`src/rtl/counter_mod_updown.sv`:
```
// Parametrised up/down modulo counter with load, enable, terminal-count pulse and sticky overflow.
// Replaces the fixed 4-bit free-running counter; WIDTH=4 with defaults reproduces its count sequence.
module counter_mod_updown #(
  parameter int              WIDTH     = 4,
  parameter logic [WIDTH-1:0] MAX_VAL  = {WIDTH{1'b1}},
  parameter int              SATURATE  = 0,
  parameter logic [WIDTH-1:0] RESET_VAL = '0
) (
  input  logic             clk,
  input  logic             reset,
  input  logic             en,
  input  logic             up_down,
  input  logic             load,
  input  logic [WIDTH-1:0] load_val,
  input  logic             ovf_clr,
  output logic [WIDTH-1:0] out,
  output logic             tc,
  output logic             ovf
);

  logic [WIDTH-1:0] count_q, count_d;
  logic             tc_q, tc_d;
  logic             ovf_q, ovf_d;
  logic             boundary;

  // Boundaries are detected by comparing against MAX_VAL/0 before stepping,
  // so a short modulus never relies on the natural WIDTH-bit wrap.
  always_comb begin
    count_d  = count_q;
    boundary = 1'b0;
    if (load) begin
      count_d = (load_val > MAX_VAL) ? MAX_VAL : load_val;
    end else if (en) begin
      if (up_down) begin
        if (count_q == MAX_VAL) begin
          boundary = 1'b1;
          count_d  = (SATURATE != 0) ? MAX_VAL : '0;
        end else begin
          count_d = count_q + 1'b1;
        end
      end else begin
        if (count_q == '0) begin
          boundary = 1'b1;
          count_d  = (SATURATE != 0) ? '0 : MAX_VAL;
        end else begin
          count_d = count_q - 1'b1;
        end
      end
    end
  end

  // A boundary event on the same edge as a clear leaves the flag set.
  always_comb begin
    tc_d  = boundary;
    ovf_d = ovf_q;
    if (boundary) begin
      ovf_d = 1'b1;
    end else if (ovf_clr) begin
      ovf_d = 1'b0;
    end
  end

  always_ff @(posedge clk) begin
    if (!reset) begin
      count_q <= RESET_VAL;
      tc_q    <= 1'b0;
      ovf_q   <= 1'b0;
    end else begin
      count_q <= count_d;
      tc_q    <= tc_d;
      ovf_q   <= ovf_d;
    end
  end

  assign out = count_q;
  assign tc  = tc_q;
  assign ovf = ovf_q;

endmodule
```
`config.mk`:
```
export PLATFORM = ihp-sg13g2
export DESIGN_NAME = counter_mod_updown
export DESIGN_NICKNAME = d
export VERILOG_FILES = /design/src/rtl/counter_mod_updown.sv
export SDC_FILE = /design/constraint.sdc
export NUM_CORES = 1
export LEC_CHECK = 0
export ABC_AREA = 1
export BUFFER_PORTS_ARGS = -buffer_cell sg13g2_buf_2
export CAP_MARGIN = 20
export CORE_AREA = 20 20 83 86
export CTS_CLUSTER_DIAMETER = 40
export DETAILED_ROUTE_END_ITERATION = 8
export DIE_AREA = 0 0 103 106
export PLACE_DENSITY = 0.39
export SLEW_MARGIN = 10
export SYNTH_ARGS = -nofsm -noshare
export SYNTH_HDL_FRONTEND = slang
export SYNTH_SLANG_ARGS = --single-unit
```
`constraint.sdc`:
```
create_clock -name clk -period 1.03 [get_ports clk]
set_input_delay 0.103 -clock clk [delete_from_list [all_inputs] [get_ports clk]]
set_output_delay 0.103 -clock clk [all_outputs]
set_load 0.02 [all_outputs]
```
==> results of run 1 <==
==> where the power goes <==
part / switching [mW] / total, mW / internal, mW
Sequential: 0.0101 / 0.340 / 0.330
Clock: 0.0529 / 0.110 / 0.0572
Combinational: 0.0427 / 0.0751 / 0.0324
==> stage by stage <==
step	instance area, um2	hold WS [ns]	total power [mW]	utilization [%]	setup WS [ns]
floorplan	689.5	0.2415	0.3855	-	0.2039
global placement	825.6	0.3040	0.4197	21.88	0.1610
detailed placement	825.6	0.3012	0.4188	21.88	0.1894
CTS	852.8	0.1632	0.5330	22.60	0.1673
global route	852.8	0.1608	0.5548	22.60	0.07303
finish	852.8	0.1684	0.5251	22.60	0.1837
==> state kept, by name, summed over array words and instances, names as in the netlist <==
register / cells
out: 4
ovf: 1
tc: 1
==> critical path: stages (launching register included) <==
cell and delay [ns]:
dfrbpq_1 0.23, nor2_2 0.08, nand2_1 0.10, o21ai_1 0.11, nand3_1 0.11, a21oi_1 0.09
==> metal layers <==
| metal | up-vias | GRT usage [%] |
|---|---|---|
| Metal3 | 4 | 3.621 |
| Metal2 | 167 | 4.828 |
| Metal4 | 0 | 0 |
| Metal1 | 203 | - |
| Metal5 | - | 0 |
==> worst paths after layout <==
| check | start | to | slack (ns) | depth (start not counted) |
|---|---|---|---|---|
| setup / recovery | out[1] | ovf | 0.18 | 5 |
| hold / removal | ovf_clr | ovf | 0.17 | 3 |
| setup reg to reg | out[1] | ovf | 0.18 | 5 |
| hold reg to reg | ovf | ovf | 0.31 | 2 |
==> synthesized netlist by cell type <==
master | instances | area, um2
nand2_1 | 7 | 50.80
nand3_1 | 7 | 63.50
dfrbpq_1 | 6 | 293.9
inv_1 | 5 | 27.22
a21oi_1 | 3 | 27.22
a22oi_1 | 3 | 32.55
nor2_1 | 3 | 21.77
nand2_2 | 2 | 21.77
nor2_2 | 2 | 21.77
o21ai_1 | 2 | 18.14
a21oi_2 | 1 | 14.52
a221oi_1 | 1 | 14.52
inv_2 | 1 | 7.258
nand2b_1 | 1 | 9.072
nor2b_2 | 1 | 12.70
nor3_1 | 1 | 9.072
tiehi | 1 | 7.258
==> kinds of logic (layout without fill, tap and decap cells) <==
logic type / count (synthesis) / in the layout
buffers and inverters: 6 / 24
and+or+nand+nor: 24 / 24
other: 1 / 6
DFF: 6 / 6
AOI/OAI and AO/OA: 10 / 10
==> area by class of cell <==
| cell class | instances | area (um2) |
|---|---|---|
| clock buffer | 3 | 27.22 |
| fill | 280 | 2921 |
| inverter | 6 | 34.47 |
| multi-input combinational | 34 | 317.5 |
| sequential | 6 | 293.9 |
| tie | 6 | 43.55 |
| timing repair buffer | 15 | 136.1 |
==> metrics.cfg, run 1 <==
[synth]
ys_seq_area_share_pct = 45.01
synth_compound_area_share_pct = 16.37
synth.distinct_cells = 17
ys_ff_latch = 6
synth_area_um2 = 653.2
synthMuxAreaShare_pct = 0
yosys.area_share.simple_pct = 32.23
syn_avg_cell_area_um2 = 13.90
yosys_warnings = 1
syn_inst = 47
synthXorXnorAreaFrac_pct = 0
synth_comb_area_leader = simple AND/OR/NAND/NOR gates

[critical_path]
path_max_fanout = 5
crit_arrival_ns = 0.86
cp.required_ns = 1.04
crit_type = flip-flop to flip-flop
cp-start-kind = flip-flop
cp-end-kind = flip-flop

[die]
top_level_ports = 16
rows = 16
core_area_mm2 = 0.003774
die_h_um = 106
start_util_pct = 17.31
die-area_mm2 = 0.01092
taps = 0
die_x_um = 103

[sta]
finalCritPeriodShare_pct = 82.17
finalSetupViolCount = 0
worst_pin_slew_ns = 0.1493
slew_violations = 0
max_freq_ghz = 1.182
rsz0062_at_grt = no
hold_violations = 0
drv_fanout = 0
post-route-min-period_ns = 0.8463
max_slew_margin_pct = 94.05
fin_tns_setup_ns = 0
finalClockSkew_ns = 0.002720

[cts]
numCtsBuffers = 3
cts_hold_buf = 0
cts_resized = 0
path_clk_slew_ns = 0.04
clockRootBuffer = buf_2
clk_latency_ns = 0.14
cts_tree = done
clock-sinks = 6
cts_buffer_depth = 2
h-tree-depth = 1
cts_setup_buffers = 0

[global_route]
grt_pass1_vias = 420
grt_max_degree = 8
grt-ovfl-total = 0
track_usage_pct = 2.071
antenna_found_initial = 0
grt_pass1_wl_um = 2376

[final_layout]
drive_gt1_share_pct = 35.71
n_antenna_cell = 0
final_nets = 82
final_cells = 70
syn2layout_area_growth_pct = 30.56
final_cell_mix = buf_2, nand2_1, nand3_1
final_common_cell = buf_2

[power]
power_leakage_nw = 182.7
max-vdd-ir-drop_mv = 1.626
pwr_density_cell_mw_per_mm2 = 615.7

[job]
drv_cap = 0

[routing]
drt_iter0_drc = 7
wl_metal3_um = 714
routed-wl-metal4_um = 6
viasPerCell = 5.343
routed_wl_um = 1477
avgRoutedWirePerCell_um = 21.10
highest_layer = Metal4
drt_pass1_iterations = 4
wl_metal2_um = 755
vias = 374
final_antenna_net_count = 0
drc = 0

[place]
portBuffers = 15
hpwl_um = 1278
dp_cells = 67
gp_congestion = 0.4896

[status]
status = complete, no violations

[hold_path]
min_path_type = input pin to flip-flop

Note: power is estimated with default switching activity, not from simulation.
==> run 2, diff against run 1 <==
- clock period: 1.03 -> 0.8 ns (I/O delays scaled with it)
==> run 2 against run 1 <==
Effect of this change: non-clock buffer count rose by 8; sequential power rose by 28%; sequential share of layout area fell by 2.5 points; total power rose by 35%; clock power rose by 52%; cell count rose by 13%; cell area rose by 9.1%; largest power group unchanged.
==> metrics.cfg, run 2 (synthesis gave the netlist of run 1 again) <==
[power]
power_leakage_nw = 178.0  ; -2.5%
finalPower_mw = 0.7112  ; +35%
pwr_density_cell_mw_per_mm2 = 764.1  ; +24%
max-vdd-ir-drop_mv = 2.415  ; +49%

[place]
gp_congestion = 0.4921  ; +0.51%
portBuffers = 15  ; unchanged
hpwl_um = 1373  ; +7.4%
place_area_um2 = 880.0  ; +6.6%
dp_cells = 74  ; +10%

[sta]
finalClockSkew_ns = 0.005238  ; +0.002518 ns
slew_violations = 0  ; unchanged
finalSetupViolCount = 0  ; unchanged
rsz0062_at_grt = yes
max_freq_ghz = 1.281  ; +8.5%
worst_pin_slew_ns = 0.1588  ; +0.009531 ns
hold_violations = 0  ; unchanged
post-route-min-period_ns = 0.7804  ; -0.06598 ns
max_slew_margin_pct = 93.67  ; -0.38 points
timing.hold.ws_ns = 0.1280  ; -0.04041 ns
finalCritPeriodShare_pct = 97.54  ; +15 points
drv_fanout = 0  ; unchanged

[final_layout]
final_cells = 79  ; +13%
n_antenna_cell = 0  ; unchanged
final_common_cell = buf_2
final_core_util_pct = 24.66  ; +2.1 points
final_cell_mix = buf_2, buf_1, nand3_1
final_nets = 90  ; +9.8%
final_area_um2 = 930.8  ; +9.1%
largest_reg_flops = 4  ; unchanged
syn2layout_area_growth_pct = 42.50
drive_gt1_share_pct = 37.97  ; +2.3 points

[cts]
clockRootBuffer = buf_2
clk_latency_ns = 0.15  ; about the same
path_clk_slew_ns = 0.05  ; about the same
clock-sinks = 6  ; unchanged
cts_hold_buf = 0  ; unchanged
numCtsBuffers = 3  ; unchanged
cts_tree = done
cts_buffer_depth = 2  ; unchanged
h-tree-depth = 1  ; unchanged

[die]
die-area_mm2 = 0.01092  ; unchanged
taps = 0  ; unchanged
die_h_um = 106  ; unchanged
start_util_pct = 17.31  ; unchanged
die_x_um = 103  ; unchanged
core_area_mm2 = 0.003774  ; unchanged
rows = 16  ; unchanged
top_level_ports = 16  ; unchanged

[critical_path]
crit_slowest_cell = dfrbpq_2
r2r_slack_ns = 0.02  ; -0.16 ns
cp_common_cell = nand2_2
crit_type = flip-flop to flip-flop
path_cells = nand2_2 > nor2_2 > nand2_2 > buf_1 > nand3_1 > nand2_1 > nand2_2 > a21oi_2
cpPeakStageDelay_ns = 0.21  ; -0.02 ns
cp.required_ns = 0.84  ; -0.20 ns
cp-end-kind = flip-flop
reg2reg_depth = 8  ; +3
crit_arrival_ns = 0.82  ; -0.04 ns
worst_r2r_endpoint = out[3]
r2r_start = out[1]
path_max_fanout = 4  ; -1
cp-start-kind = flip-flop

[status]
status = complete, no violations

[global_route]
track_usage_pct = 2.244  ; +0.17 points
grt_pass1_vias = 412  ; -1.9%
grt_max_degree = 8  ; unchanged
antenna_found_initial = 0  ; unchanged
grt-ovfl-total = 0  ; unchanged
grt_pass1_wl_um = 2548  ; +7.2%

[hold_path]
min_path_type = input pin to flip-flop
min_path_cells = 3  ; unchanged
hold_path_startpoint = ovf_clr
min_to = ovf

[routing]
avgRoutedWirePerCell_um = 19.95  ; -5.5%
viasPerCell = 4.772  ; -11%
final_antenna_net_count = 0  ; unchanged
drt_iter0_drc = 6  ; -1
vias = 377  ; +0.80%
drt_pass1_iterations = 2  ; -2
drc = 0  ; unchanged
routed_wl_um = 1576  ; +6.7%

[job]
drv_cap = 0  ; unchanged

## run 2: cell types whose count changed in the layout (fill, tap and decap cells not counted), sizes merged
| cell | before | now |
|---|---|---|
| buf | 18 | 27 |
## run 2: worst max-delay path, delay by kind of cell, from the launching register on
kind / cells / cell delay, ns
AND/OR/NAND/NOR: 6 / 0.34
flip-flops: 1 / 0.21
buffers and inverters: 1 / 0.08
AO/OA/AOI/OAI: 1 / 0.04
## run 2: final cells by class
| type | instances | area (um2) |
|---|---|---|
| clock buffer | 4 | 34.47 |
| fill | 282 | 2843 |
| inverter | 6 | 36.29 |
| multi-input combinational | 34 | 324.8 |
| sequential | 6 | 297.6 |
| tie | 6 | 43.55 |
| timing repair buffer | 23 | 194.1 |
## run 2: routing by layer
metal	routed length [um]	vias to the layer above	track usage, %	part of all wire, %
Metal2	802	156	5.103	51
Metal3	774	0	4.016	49
Metal4	0	0	0	0
Metal5	0	-	0	0
Metal1	-	221	-	-
## run 2: stage by stage
step | setup WS, ns | TNS [ns]
6_report | 0.01965 | 0
5_1_grt | -0.05365 | -0.2240
4_1_cts | 0.0004002 | 0
3_5_place_dp | 0.01583 | 0
3_3_place_gp | 0.003702 | 0
2_1_floorplan | 0.03160 | 0
## run 2: what timing repair did
item                       4_1_cts  5_1_grt
resized for setup                0        3
setup buffers                    0        1
cloned                           0        0
pin swaps                        2        5
setup endpoints to repair        1        5
## run 2: worst max-delay path by stage
stage | slack [ns] | end | from
finish | 0.02 | out[3] | out[1]
global route | -0.05 | out[3] | out[1]
CTS | 0.0004 | out[3] | out[1]
detailed placement | 0.02 | out[3] | out[1]
global placement | 0.004 | out[3] | out[1]
floorplan | 0.03 | out[3] | out[0]
## run 2: where the power goes
group | total, mW | switching, mW | internal (mW)
combinational | 0.108 | 0.0605 | 0.0476
sequential | 0.436 | 0.00984 | 0.426
clock | 0.167 | 0.0793 | 0.0879
total | 0.711 | 0.150 | 0.561
==> run 3, diff against run 2 <==
- CORE_AREA: 20 20 83 86 -> 25 25 88 91
- DIE_AREA: 0 0 103 106 -> 0 0 113 116
- clock period: 0.8 -> 1 ns (I/O delays scaled with it)
==> run 3 against run 2 <==
Effect of this change: via count is 4.0% lower; utilization fell by 3.4 points; non-clock buffer count fell by 8; routed wire length down 0.13%; die area grew 20%; critical endpoint unchanged; global-route usage fell by 0.48 points; sequential share of layout area increased by 2.5 points; register-to-register slack gained 0.12 ns.
==> metrics.cfg, run 3 (synthesis gave the netlist of run 1 again) <==
[critical_path]
path_max_fanout = 5  ; +1
cp-end-kind = flip-flop
cp_common_cell = nand2_1
path_buf_inv = 0  ; -1
crit_family = simple AND/OR/NAND/NOR gates
cpPeakStageDelay_ns = 0.25  ; +0.04 ns
cp.required_ns = 1.02  ; +0.18 ns
crit_arrival_ns = 0.89  ; +0.07 ns
crit_type = flip-flop to flip-flop
cp-start-kind = flip-flop
crit_slowest_cell = dfrbpq_1
path_cells = nand2_2 > nor2_2 > nand2_2 > nand2_1 > nand2_1 > nand2_1 > nand2_1 > a21oi_2

[final_layout]
final_nets = 82  ; -8.9%
largest_reg_flops = 4  ; unchanged
final_common_cell = buf_2
n_antenna_cell = 0  ; unchanged
final_area_um2 = 852.8  ; -8.4%
final_cell_mix = buf_2, nand2_1, nand3_1
drive_gt1_share_pct = 35.71  ; -2.3 points
syn2layout_area_growth_pct = 30.56
fill_cells = 302  ; +7.1%

[die]
die_h_um = 116  ; +9.4%
rows = 17  ; +1
core_area_mm2 = 0.004010  ; +6.2%
taps = 0  ; unchanged
top_level_ports = 16  ; unchanged
start_util_pct = 16.29  ; -1.0 points
die_x_um = 113  ; +9.7%
die-area_mm2 = 0.01311  ; +20%

[sta]
max_freq_ghz = 1.156  ; -9.8%
finalClockSkew_ns = 0.003143  ; -0.002095 ns
max_slew_margin_pct = 94.18  ; +0.51 points
timing.hold.ws_ns = 0.1660  ; +0.03795 ns
finalCritPeriodShare_pct = 86.53  ; -11 points
fin_tns_setup_ns = 0  ; unchanged
post-route-min-period_ns = 0.8653  ; +0.08491 ns
finalSetupViolCount = 0  ; unchanged
worst_pin_slew_ns = 0.1460  ; -0.01278 ns
slew_violations = 0  ; unchanged
drv_fanout = 0  ; unchanged
rsz0062_at_grt = no
hold_violations = 0  ; unchanged

[power]
pwr_density_cell_mw_per_mm2 = 633.3  ; -17%
max-vdd-ir-drop_mv = 2.578  ; +6.7%
power_leakage_nw = 196.9  ; +11%

[routing]
avgRoutedWirePerCell_um = 22.49  ; +13%
wl_metal2_um = 809  ; +0.87%
routed_wl_um = 1574  ; -0.13%
drc = 0  ; unchanged
final_antenna_net_count = 0  ; unchanged
routed-wl-metal4_um = 0  ; unchanged
drt_pass1_iterations = 3  ; +1
vias = 362  ; -4.0%
drt_iter0_drc = 18  ; +12
viasPerCell = 5.171  ; +8.4%
wl_metal3_um = 765  ; -1.2%

[cts]
cts_buffer_depth = 2  ; unchanged
cts_tree = done
cts_setup_buffers = 0  ; unchanged
clock-sinks = 6  ; unchanged
clk_latency_ns = 0.15  ; about the same
cts_resized = 0  ; unchanged
cts_hold_buf = 0  ; unchanged
numCtsBuffers = 3  ; unchanged
h-tree-depth = 1  ; unchanged
path_clk_slew_ns = 0.04  ; about the same
clockRootBuffer = buf_2

[global_route]
grt_pass1_wl_um = 2390  ; -6.2%
grt_pass1_vias = 407  ; -1.2%
grt-ovfl-total = 0  ; unchanged
track_usage_pct = 1.769  ; -0.48 points
grt_max_degree = 8  ; unchanged
antenna_found_initial = 0  ; unchanged

[place]
gp_congestion = 0.4833  ; -1.8%
hpwl_um = 1321  ; -3.8%
place_area_um2 = 825.6  ; -6.2%
portBuffers = 15  ; unchanged

[job]
drv_cap = 0  ; unchanged

[status]
status = complete, no violations

[hold_path]
min_path_type = input pin to flip-flop

## run 3: cell count changes in the layout (fill, tap and decap cells not counted), sizes merged
cell and delta:
buf -9
## run 3: worst min-delay path, stage by stage
cell	delay [ns]
buf_2	0.05
nand2b_1	0.06
a21oi_1	0.06
## run 3: where the power goes
group	internal, mW	switching, mW
Sequential	0.340	0.0108
Combinational	0.0334	0.0432
Clock	0.0589	0.0540
## run 3: stage by stage
| stage | instances | setup slack [ns] | total power, mW | util (%) |
|---|---|---|---|---|
| 4_1_cts | 70 | 0.1097 | 0.5466 | 21.27 |
| 6_report | 70 | 0.1347 | 0.5401 | 21.27 |
| 3_3_place_gp | 67 | 0.1386 | 0.4310 | 20.59 |
| 3_5_place_dp | 67 | 0.1343 | 0.4322 | 20.59 |
| 5_1_grt | 70 | 0.03549 | 0.5679 | 21.27 |
| 2_1_floorplan | 52 | 0.1739 | 0.3970 | - |
## run 3: worst paths after layout
| path | slack [ns] | cells past startpoint | start | endpoint |
|---|---|---|---|---|
| max | 0.13 | 8 | out[0] | out[3] |
| min | 0.17 | 3 | ovf_clr | ovf |
| max reg2reg | 0.13 | 8 | out[0] | out[3] |
| min reg2reg | 0.31 | 2 | ovf | ovf |
## run 3: final cells by class
| type | instances | area, um2 | share of cell area, % |
|---|---|---|---|
| Timing Repair Buffer | 15 | 136.1 | 15.96 |
| Clock buffer | 3 | 27.22 | 3.191 |
| Sequential cell | 6 | 293.9 | 34.47 |
| Inverter | 6 | 34.47 | 4.043 |
| Multi-Input combinational cell | 34 | 317.5 | 37.23 |
| Tie cell | 6 | 43.55 | 5.106 |
## run 3: per-layer routing
layer / global-route usage, % / vias up / part of all wire, %
Metal1: - / 204 / -
Metal2: 4.008 / 158 / 51
Metal3: 3.135 / 0 / 49
Metal4: 0 / 0 / 0
Metal5: 0 / - / 0
